Note: the PDK is modified. The flow below ran on IHP SG13G2 with a modified .lib file, in which the cells' delays, pin capacitances and power were randomly rescaled. The results are therefore not those of the original IHP SG13G2. The other PDK files (.lef, .gds, wire RC) are unchanged.

**config.mk**
```make
export PLATFORM = ihp-sg13g2
export DESIGN_NAME = pe_matrix_ctrl
export DESIGN_NICKNAME = d
export VERILOG_FILES = /design/src/rtl/pe_matrix_ctrl.sv
export SDC_FILE = /design/constraint.sdc
export NUM_CORES = 1
export LEC_CHECK = 0
export BUFFER_PORTS_ARGS = -buffer_cell sg13g2_buf_1
export CELL_PAD_IN_SITES_DETAIL_PLACEMENT = 1
export CELL_PAD_IN_SITES_GLOBAL_PLACEMENT = 2
export CORE_UTILIZATION = 40
export CTS_CLUSTER_DIAMETER = 50
export DETAILED_ROUTE_END_ITERATION = 7
export GPL_ROUTABILITY_DRIVEN = 0
export LIB_FILES = /design/modified/sg13g2_stdcell_typ_1p20V_25C.lib
export PLACE_DENSITY = 0.9
export SYNTH_ARGS = -nofsm -noshare
export SYNTH_HDL_FRONTEND = slang
export SYNTH_SLANG_ARGS = --single-unit
```
**constraint.sdc**
```tcl
create_clock -name clk -period 1.8 [get_ports clk]
set_input_delay 0.09 -clock clk [delete_from_list [all_inputs] [get_ports clk]]
set_output_delay 0.09 -clock clk [all_outputs]
set_load 0.005 [all_outputs]
```
**src/rtl/pe_matrix_ctrl.sv**
```systemverilog
// pe_matrix_ctrl: control-side sequencer for the PE matrix.
//
// Loads one tile of K weights and then N+K-1 input activations into the matrix
// register files over a valid/ready upstream handshake. It then sweeps the read
// addresses and MAC enables of a 1-D stride-1 convolution, one output position
// at a time, and hands each result downstream over oact_valid/oact_ready.
//
// Ports:
//   clk, rst                    clock (posedge), asynchronous active-high reset
//   start, cfg_k, cfg_n_out     tile launch pulse and tile shape (latched at start)
//   in_valid / in_ready         upstream word handshake (weights, then iacts)
//   en/we_regfile_wght, wr/rd_addr_wght   weight register-file strobes and addresses
//   en/we_regfile_iact, wr/rd_addr_iact   iact register-file strobes and addresses
//   en_MAC_din, en_MAC_dout     MAC accumulate strobe / result output strobe
//   oact_valid, oact_ready, oact_idx      downstream handshake and output position
//   busy, done, cfg_err         status: not idle, tile complete pulse, rejected start
module pe_matrix_ctrl #(
  parameter int unsigned WEIGHTS_ADDR_BITWIDTH = 4,
  parameter int unsigned IACTS_ADDR_BITWIDTH   = 5,
  parameter int unsigned RD_LAT                = 1,
  parameter int unsigned MAC_LAT               = 1
) (
  input  logic                             clk,
  input  logic                             rst,
  input  logic                             start,
  input  logic [WEIGHTS_ADDR_BITWIDTH:0]   cfg_k,
  input  logic [IACTS_ADDR_BITWIDTH:0]     cfg_n_out,
  input  logic                             in_valid,
  output logic                             in_ready,
  output logic                             en_regfile_wght,
  output logic                             we_regfile_wght,
  output logic [WEIGHTS_ADDR_BITWIDTH-1:0] wr_addr_wght,
  output logic [WEIGHTS_ADDR_BITWIDTH-1:0] rd_addr_wght,
  output logic                             en_regfile_iact,
  output logic                             we_regfile_iact,
  output logic [IACTS_ADDR_BITWIDTH-1:0]   wr_addr_iact,
  output logic [IACTS_ADDR_BITWIDTH-1:0]   rd_addr_iact,
  output logic                             en_MAC_din,
  output logic                             en_MAC_dout,
  output logic                             oact_valid,
  input  logic                             oact_ready,
  output logic [IACTS_ADDR_BITWIDTH-1:0]   oact_idx,
  output logic                             busy,
  output logic                             done,
  output logic                             cfg_err
);

  localparam int unsigned WAW         = WEIGHTS_ADDR_BITWIDTH;
  localparam int unsigned IAW         = IACTS_ADDR_BITWIDTH;
  localparam int unsigned KMax        = 2 ** WAW;
  localparam int unsigned IMax        = 2 ** IAW;
  // Cycles spent in DRAIN before the cycle that raises en_MAC_dout.
  localparam int unsigned DrainCycles = RD_LAT + MAC_LAT - 1;
  localparam logic [WAW:0] WOne       = {{WAW{1'b0}}, 1'b1};
  localparam logic [IAW:0] IOne       = {{IAW{1'b0}}, 1'b1};

  typedef enum logic [2:0] {
    StIdle,
    StLoadW,
    StLoadI,
    StMac,
    StDrain,
    StOutWait,
    StFin
  } state_e;

  state_e            state_q;
  logic [WAW:0]      k_q;
  logic [WAW:0]      wcnt_q;
  logic [WAW:0]      kcnt_q;
  logic [IAW:0]      n_q;
  logic [IAW:0]      icnt_q;
  logic [IAW:0]      p_q;
  logic [IAW:0]      ird_q;      // iact read pointer, p + k
  logic [7:0]        dcnt_q;
  logic              iss_q;      // read-issue strobe, aligned with the read address
  logic [RD_LAT-1:0] rd_pipe_q;  // issue strobe delayed to match register-file latency

  logic cfg_bad;
  logic accept;
  logic w_last;
  logic i_last;
  logic k_last;
  logic p_last;
  logic drain_end;

  always_comb begin
    cfg_bad   = (cfg_k == '0) || (cfg_n_out == '0) || (32'(cfg_k) > KMax) ||
                (32'(cfg_k) + 32'(cfg_n_out) > IMax + 1);
    accept    = in_valid & in_ready;
    w_last    = (wcnt_q + WOne) == k_q;
    // Last iact word when icnt + 1 == N + K - 1.
    i_last    = (32'(icnt_q) + 32'd2) == (32'(n_q) + 32'(k_q));
    k_last    = kcnt_q == (k_q - WOne);
    p_last    = p_q == (n_q - IOne);
    drain_end = 32'(dcnt_q) == DrainCycles;
  end

  assign en_MAC_din = rd_pipe_q[RD_LAT-1];

  always_ff @(posedge clk or posedge rst) begin
    if (rst) begin
      state_q         <= StIdle;
      k_q             <= '0;
      wcnt_q          <= '0;
      kcnt_q          <= '0;
      n_q             <= '0;
      icnt_q          <= '0;
      p_q             <= '0;
      ird_q           <= '0;
      dcnt_q          <= '0;
      iss_q           <= 1'b0;
      rd_pipe_q       <= '0;
      in_ready        <= 1'b0;
      en_regfile_wght <= 1'b0;
      we_regfile_wght <= 1'b0;
      wr_addr_wght    <= '0;
      rd_addr_wght    <= '0;
      en_regfile_iact <= 1'b0;
      we_regfile_iact <= 1'b0;
      wr_addr_iact    <= '0;
      rd_addr_iact    <= '0;
      en_MAC_dout     <= 1'b0;
      oact_valid      <= 1'b0;
      oact_idx        <= '0;
      busy            <= 1'b0;
      done            <= 1'b0;
      cfg_err         <= 1'b0;
    end else begin
      // Strobes are single-cycle unless a state re-asserts them.
      en_regfile_wght <= 1'b0;
      we_regfile_wght <= 1'b0;
      en_regfile_iact <= 1'b0;
      we_regfile_iact <= 1'b0;
      iss_q           <= 1'b0;
      en_MAC_dout     <= 1'b0;
      done            <= 1'b0;
      cfg_err         <= 1'b0;
      rd_pipe_q       <= RD_LAT'({rd_pipe_q, iss_q});

      unique case (state_q)
        StIdle: begin
          if (start) begin
            if (cfg_bad) begin
              cfg_err <= 1'b1;
            end else begin
              k_q      <= cfg_k;
              n_q      <= cfg_n_out;
              wcnt_q   <= '0;
              icnt_q   <= '0;
              p_q      <= '0;
              in_ready <= 1'b1;
              busy     <= 1'b1;
              state_q  <= StLoadW;
            end
          end
        end

        StLoadW: begin
          // The matrix registers its data inputs, so the write lands one cycle
          // after acceptance at the pre-increment address.
          if (accept) begin
            en_regfile_wght <= 1'b1;
            we_regfile_wght <= 1'b1;
            wr_addr_wght    <= wcnt_q[WAW-1:0];
            wcnt_q          <= wcnt_q + WOne;
            if (w_last) begin
              in_ready <= 1'b0;
              state_q  <= StLoadI;
            end
          end
        end

        StLoadI: begin
          // in_ready is low only in the first cycle here (phase boundary).
          in_ready <= 1'b1;
          if (accept) begin
            en_regfile_iact <= 1'b1;
            we_regfile_iact <= 1'b1;
            wr_addr_iact    <= icnt_q[IAW-1:0];
            icnt_q          <= icnt_q + IOne;
            if (i_last) begin
              in_ready <= 1'b0;
              kcnt_q   <= '0;
              ird_q    <= p_q;
              state_q  <= StMac;
            end
          end
        end

        StMac: begin
          // Reads become visible next cycle, so the first read of a tile trails
          // the final iact write (visible in this cycle) by one cycle.
          en_regfile_wght <= 1'b1;
          en_regfile_iact <= 1'b1;
          iss_q           <= 1'b1;
          rd_addr_wght    <= kcnt_q[WAW-1:0];
          rd_addr_iact    <= ird_q[IAW-1:0];
          kcnt_q          <= kcnt_q + WOne;
          ird_q           <= ird_q + IOne;
          if (k_last) begin
            dcnt_q  <= '0;
            state_q <= StDrain;
          end
        end

        StDrain: begin
          if (drain_end) begin
            en_MAC_dout <= 1'b1;
            state_q     <= StOutWait;
          end else begin
            dcnt_q <= dcnt_q + 8'd1;
          end
        end

        StOutWait: begin
          // First cycle here carries en_MAC_dout; valid rises after it.
          if (!oact_valid) begin
            oact_valid <= 1'b1;
            oact_idx   <= p_q[IAW-1:0];
          end else if (oact_ready) begin
            oact_valid <= 1'b0;
            if (p_last) begin
              done    <= 1'b1;
              state_q <= StFin;
            end else begin
              p_q     <= p_q + IOne;
              ird_q   <= p_q + IOne;
              kcnt_q  <= '0;
              state_q <= StMac;
            end
          end
        end

        StFin: begin
          busy    <= 1'b0;
          state_q <= StIdle;
        end

        default: state_q <= StIdle;
      endcase
    end
  end

endmodule

```
**ihp-sg13g2_excerpts/config.mk**
```make
# Some lines of ihp-sg13g2/config.mk
# The design's config.mk overrides what is set with ?=.
export DONT_USE_CELLS += \
sg13g2_lgcp_1 \
sg13g2_sighold \
sg13g2_slgcp_1 \
sg13g2_dfrbp_2
export IO_PLACER_V ?= Metal2
export IO_PLACER_H ?= Metal3
export MIN_ROUTING_LAYER    ?= Metal2
export MAX_ROUTING_LAYER    ?= Metal5
```
**ihp-sg13g2_excerpts/tech.lef**
```lef
# Some lines of ihp-sg13g2/lef/sg13g2_tech.lef
LAYER Metal1
  TYPE ROUTING ;
  DIRECTION HORIZONTAL ;
  PITCH 0.42 ;
  WIDTH 0.16 ;
END Metal1
LAYER Metal2
  TYPE ROUTING ;
  DIRECTION VERTICAL ;
  PITCH 0.48 ;
  WIDTH 0.20 ;
END Metal2
LAYER Metal3
  TYPE ROUTING ;
  DIRECTION HORIZONTAL ;
  PITCH 0.42 ;
  WIDTH 0.20 ;
END Metal3
LAYER Metal4
  TYPE ROUTING ;
  DIRECTION VERTICAL ;
  PITCH 0.48 ;
  WIDTH 0.20 ;
END Metal4
LAYER Metal5
  TYPE ROUTING ;
  DIRECTION HORIZONTAL ;
  PITCH 0.42 ;
  WIDTH 0.20 ;
END Metal5
# Some lines of ihp-sg13g2/lef/sg13g2_stdcell.lef
SITE CoreSite
  CLASS CORE ;
  SIZE 0.48 BY 3.78 ;
END CoreSite
```
**ihp-sg13g2_excerpts/setRC.tcl**
```tcl
# Some lines of ihp-sg13g2/setRC.tcl
# Resistance in kohm and capacitance in pF, per um of wire. Final timing uses extracted values instead.
set_layer_rc -layer Metal2 -resistance 2.53519E-03 -capacitance 1.69121E-04
set_layer_rc -layer Metal3 -resistance 1.54329E-03 -capacitance 1.82832E-04
set_layer_rc -layer Metal4 -resistance 6.31424E-04 -capacitance 1.66454E-04
set_layer_rc -layer Metal5 -resistance 6.84051E-04 -capacitance 8.57431E-05
set_wire_rc -signal -resistance 2.07259E-03 -capacitance 1.73072E-04
set_wire_rc -clock -resistance 2.48603E-03 -capacitance 1.44812E-04
```
**ihp-sg13g2_excerpts/modified/cells.lib**
```liberty
/* Modified .lib (not the original IHP SG13G2 values) */
/* An excerpt, not the whole library; the values are the modified ones that the flow read. Cells:
   for some kinds of gate, the type with the most instances after synthesis of run 1. Some cells of
   the worst setup path after synthesis of run 1 are included. Some of that path's arcs have their
   delay table, with only the index points near the path's slews and loads. Of an arc's conditions,
   only those that set its delay on the path are kept. Further tables are examples, with their first
   few index points only. Other cells, attributes and tables are omitted. */
/* /design/modified/sg13g2_stdcell_typ_1p20V_25C.lib (modified) */
library (sg13g2_stdcell_typ_1p20V_25C) {
  delay_model : table_lookup;
  capacitive_load_unit (1,pf);
  leakage_power_unit : "1pW";
  time_unit : "1ns";
  voltage_unit : "1V";
  nom_voltage : 1.2;
  power_lut_template (POWER_7x7ds1) {
    variable_1 : input_transition_time;
    variable_2 : total_output_net_capacitance;
  }
  lu_table_template (TIMING_DELAY_7x7ds1) {
    variable_1 : input_net_transition;
    variable_2 : total_output_net_capacitance;
  }
  power_lut_template (passive_POWER_7x1ds1) {
    variable_1 : input_transition_time;
  }
  cell (sg13g2_a21oi_1) {
    area : 9.072;
    cell_leakage_power : 128.214;
    pin (Y) {
      direction : "output";
      function : "!((A1*A2)+B1)";
    }
    pin (A1) {
      direction : "input";
      capacitance : 0.00313448;
    }
    pin (A2) {
      direction : "input";
      capacitance : 0.00317147;
    }
    pin (B1) {
      direction : "input";
      capacitance : 0.00299342;
    }
  }
  cell (sg13g2_a221oi_1) {
    area : 14.5152;
    pin (Y) {
      direction : "output";
      function : "!((A1*A2)+(B1*B2)+C1)";
      timing () {
        related_pin : "B1";
        timing_sense : negative_unate;
        timing_type : combinational;
        when : "(A1 * !A2 * B2 * !C1)";
        cell_rise (TIMING_DELAY_7x7ds1) {
          index_1 ("0.0186, 0.0966");
          index_2 ("0.001, 0.0234, 0.039");
          values ( \
            "0.0868464, 0.269571, 0.394746", \
            "0.111116, 0.296615, 0.422333" \
          );
        }
      }
    }
    pin (A1) {
      direction : "input";
      capacitance : 0.00308521;
    }
    pin (A2) {
      direction : "input";
      capacitance : 0.00312257;
    }
    pin (B1) {
      direction : "input";
      capacitance : 0.00304151;
    }
    pin (B2) {
      direction : "input";
      capacitance : 0.00314141;
    }
    pin (C1) {
      direction : "input";
      capacitance : 0.00297014;
    }
  }
  cell (sg13g2_and2_1) {
    area : 9.072;
    cell_leakage_power : 155.499;
    pin (X) {
      direction : "output";
      function : "(A*B)";
    }
    pin (A) {
      direction : "input";
      capacitance : 0.00264426;
    }
    pin (B) {
      direction : "input";
      capacitance : 0.00263756;
    }
  }
  cell (sg13g2_and3_1) {
    area : 12.7008;
    pin (X) {
      direction : "output";
      function : "(A*B*C)";
      timing () {
        related_pin : "C";
        timing_sense : positive_unate;
        timing_type : combinational;
        cell_rise (TIMING_DELAY_7x7ds1) {
          index_1 ("0.0186, 0.0966, 0.174");
          index_2 ("0.001, 0.0234");
          values ( \
            "0.0689872, 0.119477", \
            "0.08844, 0.139367", \
            "0.102362, 0.154266" \
          );
        }
      }
    }
    pin (A) {
      direction : "input";
      capacitance : 0.00263715;
    }
    pin (B) {
      direction : "input";
      capacitance : 0.00261499;
    }
    pin (C) {
      direction : "input";
      capacitance : 0.00262338;
    }
  }
  cell (sg13g2_buf_1) {
    area : 7.2576;
    cell_leakage_power : 166.579;
    pin (X) {
      direction : "output";
      function : "A";
    }
    pin (A) {
      direction : "input";
      capacitance : 0.00210495;
    }
  }
  cell (sg13g2_buf_8) {
    area : 23.5872;
    pin (X) {
      direction : "output";
      function : "A";
      timing () {
        related_pin : "A";
        timing_sense : positive_unate;
        timing_type : combinational;
        cell_fall (TIMING_DELAY_7x7ds1) {
          index_1 ("0.0186, 0.0966");
          index_2 ("0.001, 0.1872");
          values ( \
            "0.0434982, 0.088723", \
            "0.0691366, 0.115196" \
          );
        }
      }
    }
    pin (A) {
      direction : "input";
      capacitance : 0.00796618;
    }
  }
  cell (sg13g2_dfrbpq_1) {
    area : 48.9888;
    cell_leakage_power : 597.304;
    pin (Q) {
      direction : "output";
      function : "IQ";
      timing () {
        related_pin : "CLK";
        timing_sense : non_unate;
        timing_type : rising_edge;
        cell_fall (TIMING_DELAY_7x7ds1) {
          index_1 ("0.0186, 0.0966");
          index_2 ("0.001, 0.0234");
          values ( \
            "0.109542, 0.148474", \
            "0.136245, 0.175266" \
          );
        }
      }
    }
    pin (CLK) {
      direction : "input";
      capacitance : 0.00351749;
      internal_power () {
        rise_power (passive_POWER_7x1ds1) {
          index_1 ("0.0186, 0.0966");
          values ( \
            "0.0127038, 0.0122596" \
          );
        }
      }
    }
    pin (D) {
      direction : "input";
      capacitance : 0.00180292;
    }
    pin (RESET_B) {
      direction : "input";
      capacitance : 0.00646006;
    }
    ff (IQ,IQN) {
      clear : "RESET_B'";
      clocked_on : "CLK";
      next_state : "D";
    }
  }
  cell (sg13g2_inv_1) {
    area : 5.4432;
    cell_leakage_power : 59.853;
    pin (Y) {
      direction : "output";
      function : "!(A)";
      timing () {
        related_pin : "A";
        timing_sense : negative_unate;
        timing_type : combinational;
        cell_rise (TIMING_DELAY_7x7ds1) {
          index_1 ("0.0186, 0.0966, 0.174");
          index_2 ("0.001, 0.0234, 0.039");
          values ( \
            "0.0152179, 0.0628237, 0.0948214", \
            "0.0294767, 0.0942605, 0.127533", \
            "0.0365999, 0.119162, 0.156315" \
          );
        }
      }
    }
    pin (A) {
      direction : "input";
      capacitance : 0.00375636;
    }
  }
  cell (sg13g2_mux2_1) {
    area : 18.144;
    cell_leakage_power : 399.069;
    pin (X) {
      direction : "output";
      function : "(!S*A0)+(S*A1)";
      timing () {
        related_pin : "A0";
        timing_sense : positive_unate;
        timing_type : combinational;
        cell_rise (TIMING_DELAY_7x7ds1) {
          index_1 ("0.0186, 0.0966, 0.174");
          index_2 ("0.001, 0.0234, 0.039");
          values ( \
            "0.0513233, 0.0972002, 0.126037", \
            "0.0743939, 0.120487, 0.149386", \
            "0.0900933, 0.136767, 0.165759" \
          );
        }
      }
      internal_power () {
        related_pin : "S";
        rise_power (POWER_7x7ds1) {
          index_1 ("0.0186, 0.0966, 0.174");
          index_2 ("0.001, 0.0234");
          values ( \
            "0.0112552, 0.0117271", \
            "0.0111419, 0.0115899", \
            "0.0111032, 0.0114635" \
          );
        }
      }
    }
    pin (A0) {
      direction : "input";
      capacitance : 0.00369813;
    }
    pin (A1) {
      direction : "input";
      capacitance : 0.00383653;
    }
    pin (S) {
      direction : "input";
      capacitance : 0.00671691;
    }
  }
  cell (sg13g2_nand2_1) {
    area : 7.2576;
    cell_leakage_power : 145.43;
    pin (Y) {
      direction : "output";
      function : "!(A*B)";
    }
    pin (A) {
      direction : "input";
      capacitance : 0.00274163;
    }
    pin (B) {
      direction : "input";
      capacitance : 0.00282921;
    }
  }
  cell (sg13g2_nand2_2) {
    area : 10.8864;
    pin (Y) {
      direction : "output";
      function : "!(A*B)";
      timing () {
        related_pin : "A";
        timing_sense : negative_unate;
        timing_type : combinational;
        cell_fall (TIMING_DELAY_7x7ds1) {
          index_1 ("0.0186, 0.0966");
          index_2 ("0.001, 0.0468, 0.078");
          values ( \
            "0.027759, 0.128487, 0.194985", \
            "0.0486642, 0.169885, 0.237191" \
          );
        }
      }
    }
    pin (A) {
      direction : "input";
      capacitance : 0.00531204;
    }
    pin (B) {
      direction : "input";
      capacitance : 0.00542747;
    }
  }
  cell (sg13g2_nor2_1) {
    area : 7.2576;
    cell_leakage_power : 86.2404;
    pin (Y) {
      direction : "output";
      function : "!(A+B)";
      timing () {
        related_pin : "A";
        timing_sense : negative_unate;
        timing_type : combinational;
        cell_rise (TIMING_DELAY_7x7ds1) {
          index_1 ("0.0186, 0.0966, 0.174");
          index_2 ("0.001, 0.0234, 0.039");
          values ( \
            "0.0343973, 0.141792, 0.215411", \
            "0.0538007, 0.167313, 0.241179", \
            "0.0643438, 0.189581, 0.264389" \
          );
        }
      }
    }
    pin (A) {
      direction : "input";
      capacitance : 0.00301027;
    }
    pin (B) {
      direction : "input";
      capacitance : 0.00288987;
    }
  }
  cell (sg13g2_o21ai_1) {
    area : 9.072;
    cell_leakage_power : 153.234;
    pin (Y) {
      direction : "output";
      function : "!((A1+A2)*B1)";
      timing () {
        related_pin : "A1";
        timing_sense : negative_unate;
        timing_type : combinational;
        cell_rise (TIMING_DELAY_7x7ds1) {
          index_1 ("0.0186, 0.0966");
          index_2 ("0.001, 0.0234, 0.039");
          values ( \
            "0.0675099, 0.225863, 0.334294", \
            "0.0963018, 0.258592, 0.367309" \
          );
        }
      }
      internal_power () {
        related_pin : "B1";
        rise_power (POWER_7x7ds1) {
          index_1 ("0.0186, 0.0966");
          index_2 ("0.001, 0.0234, 0.039");
          values ( \
            "0.00269278, 0.00350936, 0.00349724", \
            "0.00244892, 0.00313407, 0.00319603" \
          );
        }
      }
    }
    pin (A1) {
      direction : "input";
      capacitance : 0.00340527;
    }
    pin (A2) {
      direction : "input";
      capacitance : 0.00337401;
    }
    pin (B1) {
      direction : "input";
      capacitance : 0.00324173;
    }
  }
  cell (sg13g2_or2_1) {
    area : 9.072;
    cell_leakage_power : 186.13;
    pin (X) {
      direction : "output";
      function : "(A+B)";
      timing () {
        related_pin : "A";
        timing_sense : positive_unate;
        timing_type : combinational;
        cell_rise (TIMING_DELAY_7x7ds1) {
          index_1 ("0.0966, 0.174, 0.3294, 0.6408");
          index_2 ("0.001, 0.0234");
          values ( \
            "0.0570535, 0.0976171", \
            "0.0716732, 0.112767", \
            "0.0928347, 0.135085", \
            "0.12123, 0.168129" \
          );
        }
      }
    }
    pin (A) {
      direction : "input";
      capacitance : 0.00224656;
    }
    pin (B) {
      direction : "input";
      capacitance : 0.00209038;
    }
  }
  cell (sg13g2_xnor2_1) {
    area : 14.5152;
    cell_leakage_power : 284.36;
    pin (Y) {
      direction : "output";
      function : "!(A^B)";
    }
    pin (A) {
      direction : "input";
      capacitance : 0.00545314;
    }
    pin (B) {
      direction : "input";
      capacitance : 0.00493566;
    }
  }
  cell (sg13g2_xor2_1) {
    area : 14.5152;
    pin (X) {
      direction : "output";
      function : "(A^B)";
      timing () {
        related_pin : "B";
        timing_sense : non_unate;
        timing_type : combinational;
        cell_rise (TIMING_DELAY_7x7ds1) {
          index_1 ("0.0186, 0.0966");
          index_2 ("0.001, 0.0234, 0.039");
          values ( \
            "0.0564303, 0.205091, 0.306094", \
            "0.0859132, 0.241134, 0.342636" \
          );
        }
      }
    }
    pin (A) {
      direction : "input";
      capacitance : 0.00557291;
    }
    pin (B) {
      direction : "input";
      capacitance : 0.00498154;
    }
  }
}
```
Results with the modified .lib:
# [Cells and area after synthesis of run 1, for the excerpt's cell types]
[synth_cell_usage] cell="dfrbpq_1" count=84 total_area_um2=4115.1
[synth_cell_usage] cell="o21ai_1" count=67 total_area_um2=607.8
[synth_cell_usage] cell="nor2_1" count=52 total_area_um2=377.4
[synth_cell_usage] cell="nand2_1" count=50 total_area_um2=362.9
[synth_cell_usage] cell="buf_1" count=37 total_area_um2=268.5
[synth_cell_usage] cell="mux2_1" count=33 total_area_um2=598.8
[synth_cell_usage] cell="inv_1" count=24 total_area_um2=130.6
[synth_cell_usage] cell="a21oi_1" count=20 total_area_um2=181.4
[synth_cell_usage] cell="xnor2_1" count=19 total_area_um2=275.8
[synth_cell_usage] cell="and2_1" count=16 total_area_um2=145.2
[synth_cell_usage] cell="xor2_1" count=13 total_area_um2=188.7
[synth_cell_usage] cell="a221oi_1" count=12 total_area_um2=174.2
[synth_cell_usage] cell="and3_1" count=11 total_area_um2=139.7
[synth_cell_usage] cell="or2_1" count=10 total_area_um2=90.7
[synth_cell_usage] cell="buf_8" count=9 total_area_um2=212.3
[synth_cell_usage] cell="nand2_2" count=2 total_area_um2=21.8
[synth_cell_usage] cell="types not in the excerpt (19)" count=151 total_area_um2=1621.5
[synth_cell_usage] cell="all cells" count=610 total_area_um2=9512.3

# [Cell delays on the worst setup path before layout of run 1]
# Ideal clock, no wire load.
[synth_path_start] kind="reg2reg" launch_clock_arrival_ns=0.0000
[synth_arcs] cell="dfrbpq_1" pins="CLK -> Q" edges="rise -> fall" input_transition_ns=0.0000 load_pF=0.0078 cell_delay_ns=0.1150
[synth_arcs] cell="buf_8" pins="A -> X" edges="fall -> fall" input_transition_ns=0.0242 load_pF=0.0305 cell_delay_ns=0.0525
[synth_arcs] cell="or4_2" pins="B -> X" edges="fall -> fall" input_transition_ns=0.0187 load_pF=0.0132 cell_delay_ns=0.1554
[synth_arcs] cell="xor2_1" pins="B -> X" edges="fall -> rise" input_transition_ns=0.0422 load_pF=0.0030 cell_delay_ns=0.0784
[synth_arcs] cell="nand3_1" pins="C -> Y" edges="rise -> fall" input_transition_ns=0.0590 load_pF=0.0031 cell_delay_ns=0.0833
[synth_arcs] cell="a221oi_1" pins="B2 -> Y" edges="fall -> rise" input_transition_ns=0.0647 load_pF=0.0153 cell_delay_ns=0.2294
[synth_arcs] cell="or2_1" pins="A -> X" edges="rise -> rise" input_transition_ns=0.2344 load_pF=0.0081 cell_delay_ns=0.0931
[synth_arcs] cell="buf_8" pins="A -> X" edges="rise -> rise" input_transition_ns=0.0301 load_pF=0.0179 cell_delay_ns=0.0470
[synth_arcs] cell="nand2_2" pins="A -> Y" edges="rise -> fall" input_transition_ns=0.0159 load_pF=0.0202 cell_delay_ns=0.0690
[synth_arcs] cell="a221oi_1" pins="B1 -> Y" edges="fall -> rise" input_transition_ns=0.0751 load_pF=0.0027 cell_delay_ns=0.1183
[synth_arcs] cell="and3_1" pins="C -> X" edges="rise -> rise" input_transition_ns=0.0956 load_pF=0.0018 cell_delay_ns=0.0900
[synth_path_end] arrival_ns=1.1314 required_time_ns=1.7182 setup_slack_ns=0.5867

Results with the modified .lib:
==> results.md, run 1 <==
- Power after layout: 9.61 mW
- Post-detailed-routing wire length: 18.5 mm
- Post-layout worst setup margin: 0.235 ns
- DR DRC count: 0
- Mean area per synthesized cell: 15.6 µm²
- Critical R2R Capture: ird_q[4]
- Start of the worst register-to-register path: n_q[0]
- End point of the worst hold path: n_q[0]
- Flops & latches, synth: 84
- Dominant cell type by area after synthesis: sg13g2_dfrbpq_1
- Die extent in x: 189 µm
- Metal3 Routed Length: 7.92 mm
- Pins over their fanout limit: 1
- Largest net degree at the start of global routing: 17
- Proportion of layout cells with a drive suffix above 1: 0.0392
- Leading cell types by total area after synthesis: sg13g2_dfrbpq_1, sg13g2_o21ai_1, sg13g2_mux2_1, sg13g2_nor2_1, sg13g2_nand2_1
- Max Fanout on Critical Path: 8
- Global route total overflow: 0
- Nature of the critical path endpoint: register
- Setup WS pre-CTS: 0.248 ns
- Crit Path Category: register to register
- CP Launch Type: register
- Number of antenna violations at the first check in global routing: 0
- Pwr per Cell Area: 938 nW/µm²
- Crit share post-route: 0.869
- DP HPWL: 14.3 mm
- Effective utilization at floorplan: 0.410
- Number of inserted diodes: 0
- Initial detailed-routing violation count: 241
- Htree depth: 4
- Wire length of the first global-routing pass: 30.5 mm
- CTS tree: built
- Routed vias/inst: 6.51
- Multi-input combinational cell area: 4510 µm²
- Class of the most critical hold timing path: input port to register
- Iteration count of the initial detailed-routing pass: 4
- Total clock sinks: 84
- Post-placement cell count: 634
- Hold Path Cell Cnt: 2
- # port buffers: 49
- Final hold vios: 0
- Area taken by flip-flops and latches: 4120 µm²
- Register-to-Register Setup Slack: 0.24 ns
- Max Freq: 0.639 GHz
- Startpoint of the tightest hold check path: cfg_n_out[0]
- Routed Antenna Nets: 0
- Final setup skew: 0.0154 ns
- Cell at the root of the clock tree: sg13g2_buf_8
- Post-CTS sizing: 0
- Total routing usage reported by global routing: 0.0730
- Final std cells w/o fill: 663
- Fill cells: 1621
- Arrival time worst endpoint: 1.67 ns
- Failing checks: fanout limit
- Measured slew at the worst slew-check pin: 0.373 ns
- Length in cells of the worst reg-to-reg path: 10
- Well tap count: 0
- Final sum of negative setup slack: 0 ns
- Clock-pin slew of the registers on the worst-case setup and hold paths: 0.02 ns
- Cts bufs inserted: 17
- Number of different library cells in the post-synthesis netlist: 35
- Most frequently used flop master after synthesis: sg13g2_dfrbpq_1
- Number of setup buffers added after CTS: 0
- Site Rows: 40
- Max VDD drop: 8.81 mV
- Fraction of post-synthesis cell area in the top cell type by area: 0.433
- Length of routed wiring on Metal2: 10.2 mm
- Total of max-cap violations: 0
- Vias in the first global route: 4618
- Warning count from the yosys run: 1
- Final routed wire length divided by cell count: 27.8 µm
- Count of hold buffers inserted by post-cts repair: 0
- Synthesized area: 9510 µm²
- RSZ-0062 raised after global routing: no
- Total Nets Final: 669
- Max Buffers Root-to-Sink: 2
- Post-Syn Instances: 610
- Routed vias: 4318
- Utilization of the core after routing: 0.441
- Layout Area Growth over Synthesis: 7.74%
- Synthesized netlist net count: 626
- Number of max-slew violations in the final report: 0
- Endpoint required time on the critical path: 1.90 ns
- Floorplan Core Area: 23200 µm²
- Die Span Y: 189 µm
- DR WL Metal4: 303 µm
- Die area: 35800 µm²
- Status: complete, but fails checks
- Total of endpoints with negative setup slack in the final report: 0
- I/O pins: 50
- Slew Limit Headroom: 0.851
- Final worst path period need: 1.56 ns
- Insertion delay to the later sink of the worst-skew pair: 0.20 ns
- Pleak: 1110 nW
- Post-synthesis sequential area ratio: 0.433
-- power breakdown --
| group | total (mW) | internal [mW] | switching [mW] |
|---|---|---|---|
| Clock | 2.75 | 2.09 | 0.663 |
| Sequential | 4.25 | 3.83 | 0.422 |
| Combinational | 2.61 | 1.38 | 1.23 |
-- registers in the layout, summed over array words and instances, names as in the netlist, 3 cells and up --
name          count
n_q               6
rd_addr_wght      4
wr_addr_wght      4
oact_idx          5
k_q               5
wcnt_q            5
ird_q             5
wr_addr_iact      5
dcnt_q            8
p_q               6
icnt_q            6
state_q           3
rd_addr_iact      5
kcnt_q            5
-- cells in the final DEF, fill, tap and decap left out --
cell | synthesis | routed
sg13g2_and2_1 | 16 | 16
sg13g2_a21oi_2 | 1 | 1
sg13g2_xnor2_1 | 19 | 19
sg13g2_or3_1 | 5 | 5
sg13g2_a21o_1 | 7 | 7
sg13g2_nand2_1 | 50 | 50
sg13g2_buf_1 | 37 | 89
sg13g2_buf_16 | 1 | 16
sg13g2_nand2_2 | 2 | 2
sg13g2_or2_1 | 10 | 10
sg13g2_and3_1 | 11 | 11
sg13g2_mux2_1 | 33 | 33
sg13g2_nand3b_1 | 4 | 4
sg13g2_nor3_2 | 1 | 1
sg13g2_nand3_1 | 24 | 24
sg13g2_a21oi_1 | 20 | 20
sg13g2_nand4_1 | 10 | 10
sg13g2_or4_2 | 1 | 1
sg13g2_inv_1 | 24 | 36
sg13g2_nor4_1 | 7 | 7
sg13g2_or4_1 | 3 | 3
sg13g2_nand2b_1 | 14 | 14
sg13g2_xor2_1 | 13 | 13
sg13g2_nor2_1 | 52 | 52
sg13g2_a22oi_1 | 15 | 15
sg13g2_buf_8 | 9 | 2
sg13g2_and4_1 | 2 | 2
sg13g2_nor2b_1 | 20 | 20
sg13g2_buf_2 | 11 | 1
sg13g2_a221oi_1 | 12 | 12
sg13g2_dfrbpq_1 | 84 | 84
sg13g2_nor3_1 | 14 | 14
sg13g2_nor2_2 | 2 | 2
sg13g2_o21ai_1 | 67 | 67
-- Yosys cell counts (all sizes together), types with 16 or more instances --
| cell | instances |
|---|---|
| a21oi | 21 |
| nand2 | 52 |
| mux2 | 33 |
| buf | 67 |
| and2 | 16 |
| nor2 | 54 |
| inv | 24 |
| o21ai | 67 |
| xnor2 | 19 |
| dfrbpq | 84 |
| nand3 | 24 |
| nor2b | 20 |
-- worst max-delay path: stages, from the launching register on --
cell and delay (ns):
sg13g2_dfrbpq_1 0.17, sg13g2_buf_1 0.10, sg13g2_a22oi_1 0.08, sg13g2_o21ai_1 0.29, sg13g2_and3_1 0.14, sg13g2_a221oi_1 0.07
sg13g2_nor4_1 0.15, sg13g2_and4_1 0.20, sg13g2_buf_1 0.12, sg13g2_or2_1 0.06, sg13g2_nand4_1 0.09
-- cells by family after synthesis --
family,share of synthesized area
and+or+nand+nor,0.233
buffers and inverters,0.0933
muxes,0.0629
xor gates and xnor gates,0.0488
AOI/OAI and AO/OA,0.129
DFF,0.433
-- how the worst max path moves through the flow --
stage | depth (start not counted) | end | startpoint
5_1_grt | 10 | ird_q[4] | n_q[0]
4_1_cts | 10 | ird_q[3] | n_q[0]
3_5_place_dp | 10 | ird_q[3] | n_q[0]
2_1_floorplan | 1 | busy | rst
3_3_place_gp | 10 | ird_q[3] | n_q[0]
6_report | 10 | ird_q[4] | n_q[0]
-- routing by layer --
metal   share of wire  vias to the layer above  global-route usage
Metal1              -                     2240                   -
Metal4          0.016                        0            0.000999
Metal3           0.43                       57               0.112
Metal2           0.55                     2021               0.188
Metal5              0                        -                   0
-- final cells by class --
| cell class | instances | area share |
|---|---|---|
| clock inverter | 12 | 0.00637 |
| clock buffer | 17 | 0.0731 |
| sequential | 84 | 0.401 |
| inverter | 24 | 0.0127 |
| multi-input combinational | 435 | 0.440 |
| timing repair buffer | 91 | 0.0662 |
-- metrics by stage --
stage	area, µm²	hold slack, ns
2_1_floorplan	9510	0.130
3_3_place_gp	9430	0.132
3_5_place_dp	9430	0.132
4_1_cts	10200	0.0570
5_1_grt	10200	0.0677
6_report	10200	0.0755
No activity file was read; power rests on OpenSTA's default activity.
==> run 2: changes to the inputs <==
- CORE_UTILIZATION: 40 -> 43
- PLACE_DENSITY: 0.9 -> 0.95
- clock period: 1.8 -> 1.97 ns (I/O delays scaled with it)
Results with the modified .lib:
==> run 2 against run 1 <==
The flow still finishes with violations (fanout limit). Die area shrank 5.7%. Via count grew 1.3%. Cell count shrank 0.15%. Clock-buffer cell count is the same. Global-route usage grew 0.71 points. Critical path type is now input port to register.
==> results.md, run 2 (synthesis results as in run 1) <==
- Layout Area Growth over Synthesis: 7.57%
- Largest delay contributor family on the critical path: compound AO/OA/AOI/OAI gates
- Final setup skew: 0.0255 ns (+0.0101 ns)
- Largest net degree at the start of global routing: 17 (unchanged)
- DR DRC count: 0 (unchanged)
- Delay of the slowest critical-path stage: 0.31 ns (+0.02 ns)
- Routed vias/inst: 6.61 (+1.4%)
- Class of the most critical hold timing path: input port to register
- Nature of the critical path endpoint: register
- Slew Limit Headroom: 0.835 (-0.0163)
- DP HPWL: 14.8 mm (+3.1%)
- Total Nets Final: 668 (-0.15%)
- Most common cell after layout, fill and taps aside: sg13g2_buf_1
- Routed vias: 4373 (+1.3%)
- Crit Path Category: input port to register
- Total clock sinks: 84 (unchanged)
- Initial detailed-routing violation count: 234 (-2.9%)
- Critical-path cell with the highest stage delay: sg13g2_a221oi_1
- CP Launch Type: input port
- Post-placement cell count: 632 (-0.32%)
- Combined buffer and inverter count along the critical path: 4 (+2)
- Total routing usage reported by global routing: 0.0801 (+0.00707)
- Effective utilization at floorplan: 0.447 (+0.0369)
- Post-layout worst setup margin: 0.248 ns (+0.0134 ns)
- Pleak: 945 nW (-15%)
- Number of inserted diodes: 0 (unchanged)
- Well tap count: 0 (unchanged)
- Utilization of the core after routing: 0.480 (+0.0390)
- Setup WS pre-CTS: 0.292 ns (+0.0438 ns)
- Number of max-slew violations in the final report: 0 (unchanged)
- CTS tree: built
- Vias in the first global route: 4653 (+0.76%)
- Iteration count of the initial detailed-routing pass: 4 (unchanged)
- Total of max-cap violations: 0 (unchanged)
- Worst path cell trace: dlygate4sd3_1 -> buf_1 -> and2_1 -> a221oi_1 -> o21ai_1 -> a221oi_1 -> a22oi_1 -> nand2_2 -> buf_1 -> buf_1 -> nor2_1 -> mux2_1
- Number of setup buffers added after CTS: 0 (unchanged)
- Length of routed wiring on Metal2: 10.5 mm (+2.8%)
- Cell at the root of the clock tree: sg13g2_buf_8
- Most flops, register: dcnt_q
- Worst setup path start: cfg_n_out[0]
- Pwr per Cell Area: 861 nW/µm² (-8.2%)
- Final worst path period need: 1.72 ns
- Most Frequent Cell on Critical Path: sg13g2_buf_1
- Proportion of layout cells with a drive suffix above 1: 0.0363 (-0.00296)
- DR WL Metal4: 476 µm (+57%)
- Insertion delay to the later sink of the worst-skew pair: 0.20 ns (about the same)
- Max VDD drop: 9.46 mV (+7.4%)
- Arrival time worst endpoint: 1.84 ns (+0.17 ns)
- # port buffers: 49 (unchanged)
- Endpoint required time on the critical path: 2.09 ns (+0.19 ns)
- Startpoint of the tightest hold check path: cfg_n_out[4]
- Number of flip-flops under the largest register name: 8 (unchanged)
- Commonest cells after routing, fill and taps aside: sg13g2_buf_1, sg13g2_dfrbpq_1, sg13g2_o21ai_1
- Routed Antenna Nets: 0 (unchanged)
- Htree depth: 4 (unchanged)
- Wire length of the first global-routing pass: 31.0 mm (+1.7%)
- Pins over their fanout limit: 1 (unchanged)
- Max Fanout on Critical Path: 8 (unchanged)
- Final std cells w/o fill: 662 (-0.15%)
- Site Rows: 38 (-5.0%)
- Crit share post-route: 0.874
- Post-CTS sizing: 0 (unchanged)
- Number of antenna violations at the first check in global routing: 0 (unchanged)
- Measured slew at the worst slew-check pin: 0.413 ns (+0.0409 ns)
- Metal3 Routed Length: 8.21 mm (+3.6%)
- Final hold vios: 0 (unchanged)
- Die area: 33800 µm² (-5.7%)
- Floorplan Core Area: 21300 µm² (-8.3%)
- Clock-pin slew of the registers on the worst-case setup and hold paths: 0.02 ns (about the same)
- Fill cells: 1448 (-11%)
- Failing checks: fanout limit
- Final sum of negative setup slack: 0 ns (unchanged)
- Die Span Y: 184 µm (-2.9%)
- Global route total overflow: 0 (unchanged)
- Total of endpoints with negative setup slack in the final report: 0 (unchanged)
- Count of hold buffers inserted by post-cts repair: 0 (unchanged)
- Status: complete, but fails checks
- Max Freq: 0.581 GHz
- Max Buffers Root-to-Sink: 2 (unchanged)
- I/O pins: 50 (unchanged)
- Die extent in x: 184 µm (-2.9%)
- Cts bufs inserted: 17 (unchanged)
- Start of the worst register-to-register path: n_q[1]
- Post-detailed-routing wire length: 19.2 mm (+4.0%)
- RSZ-0062 raised after global routing: no
- Final routed wire length divided by cell count: 29.0 µm (+4.2%)
## run 2: changes by cell type in the layout (fill, tap and decap cells not counted)
| cell | change |
|---|---|
| sg13g2_buf_2 | -1 |
| sg13g2_dlygate4sd3_1 | +1 |
| sg13g2_buf_8 | -1 |
## run 2: worst paths after layout
check | cells past startpoint | slack, ns | end
worst max register to register | 10 | 0.29 | ird_q[1]
worst min register to register | 0 | 0.14 | en_MAC_din
max in group asynchronous | 5 | 1.25 | rd_addr_iact[0]
min in group asynchronous | 2 | 0.19 | en_regfile_wght
worst max-delay path | 12 | 0.25 | icnt_q[0]
worst min-delay path | 2 | 0.08 | n_q[4]
## run 2: through the flow
stage,area [µm²],total power [mW],hold WS [ns]
2_1_floorplan,9510,5.91,0.130
3_3_place_gp,9400,6.18,0.132
3_5_place_dp,9400,6.30,0.135
4_1_cts,10200,8.86,0.0483
5_1_grt,10200,9.24,0.0186
6_report,10200,8.81,0.0848
## run 2: final cells by class
type,instances,area (µm²),area share
multi-input combinational,435,4510,0.441
sequential,84,4120,0.402
clock buffer,17,749,0.0732
timing repair buffer,90,662,0.0647
inverter,24,131,0.0128
clock inverter,12,65.3,0.00638
## run 2: power breakdown
part	total [mW]	internal [mW]	switching, mW
Clock	2.52	1.91	0.612
Sequential	3.88	3.50	0.383
Combinational	2.41	1.26	1.15
## run 2: routing by layer
layer | GRT usage | vias to the layer above | share of wire
Metal5 | 0 | - | 0
Metal4 | 0.00159 | 0 | 0.025
Metal3 | 0.122 | 70 | 0.43
Metal2 | 0.206 | 2067 | 0.55
Metal1 | - | 2236 | -
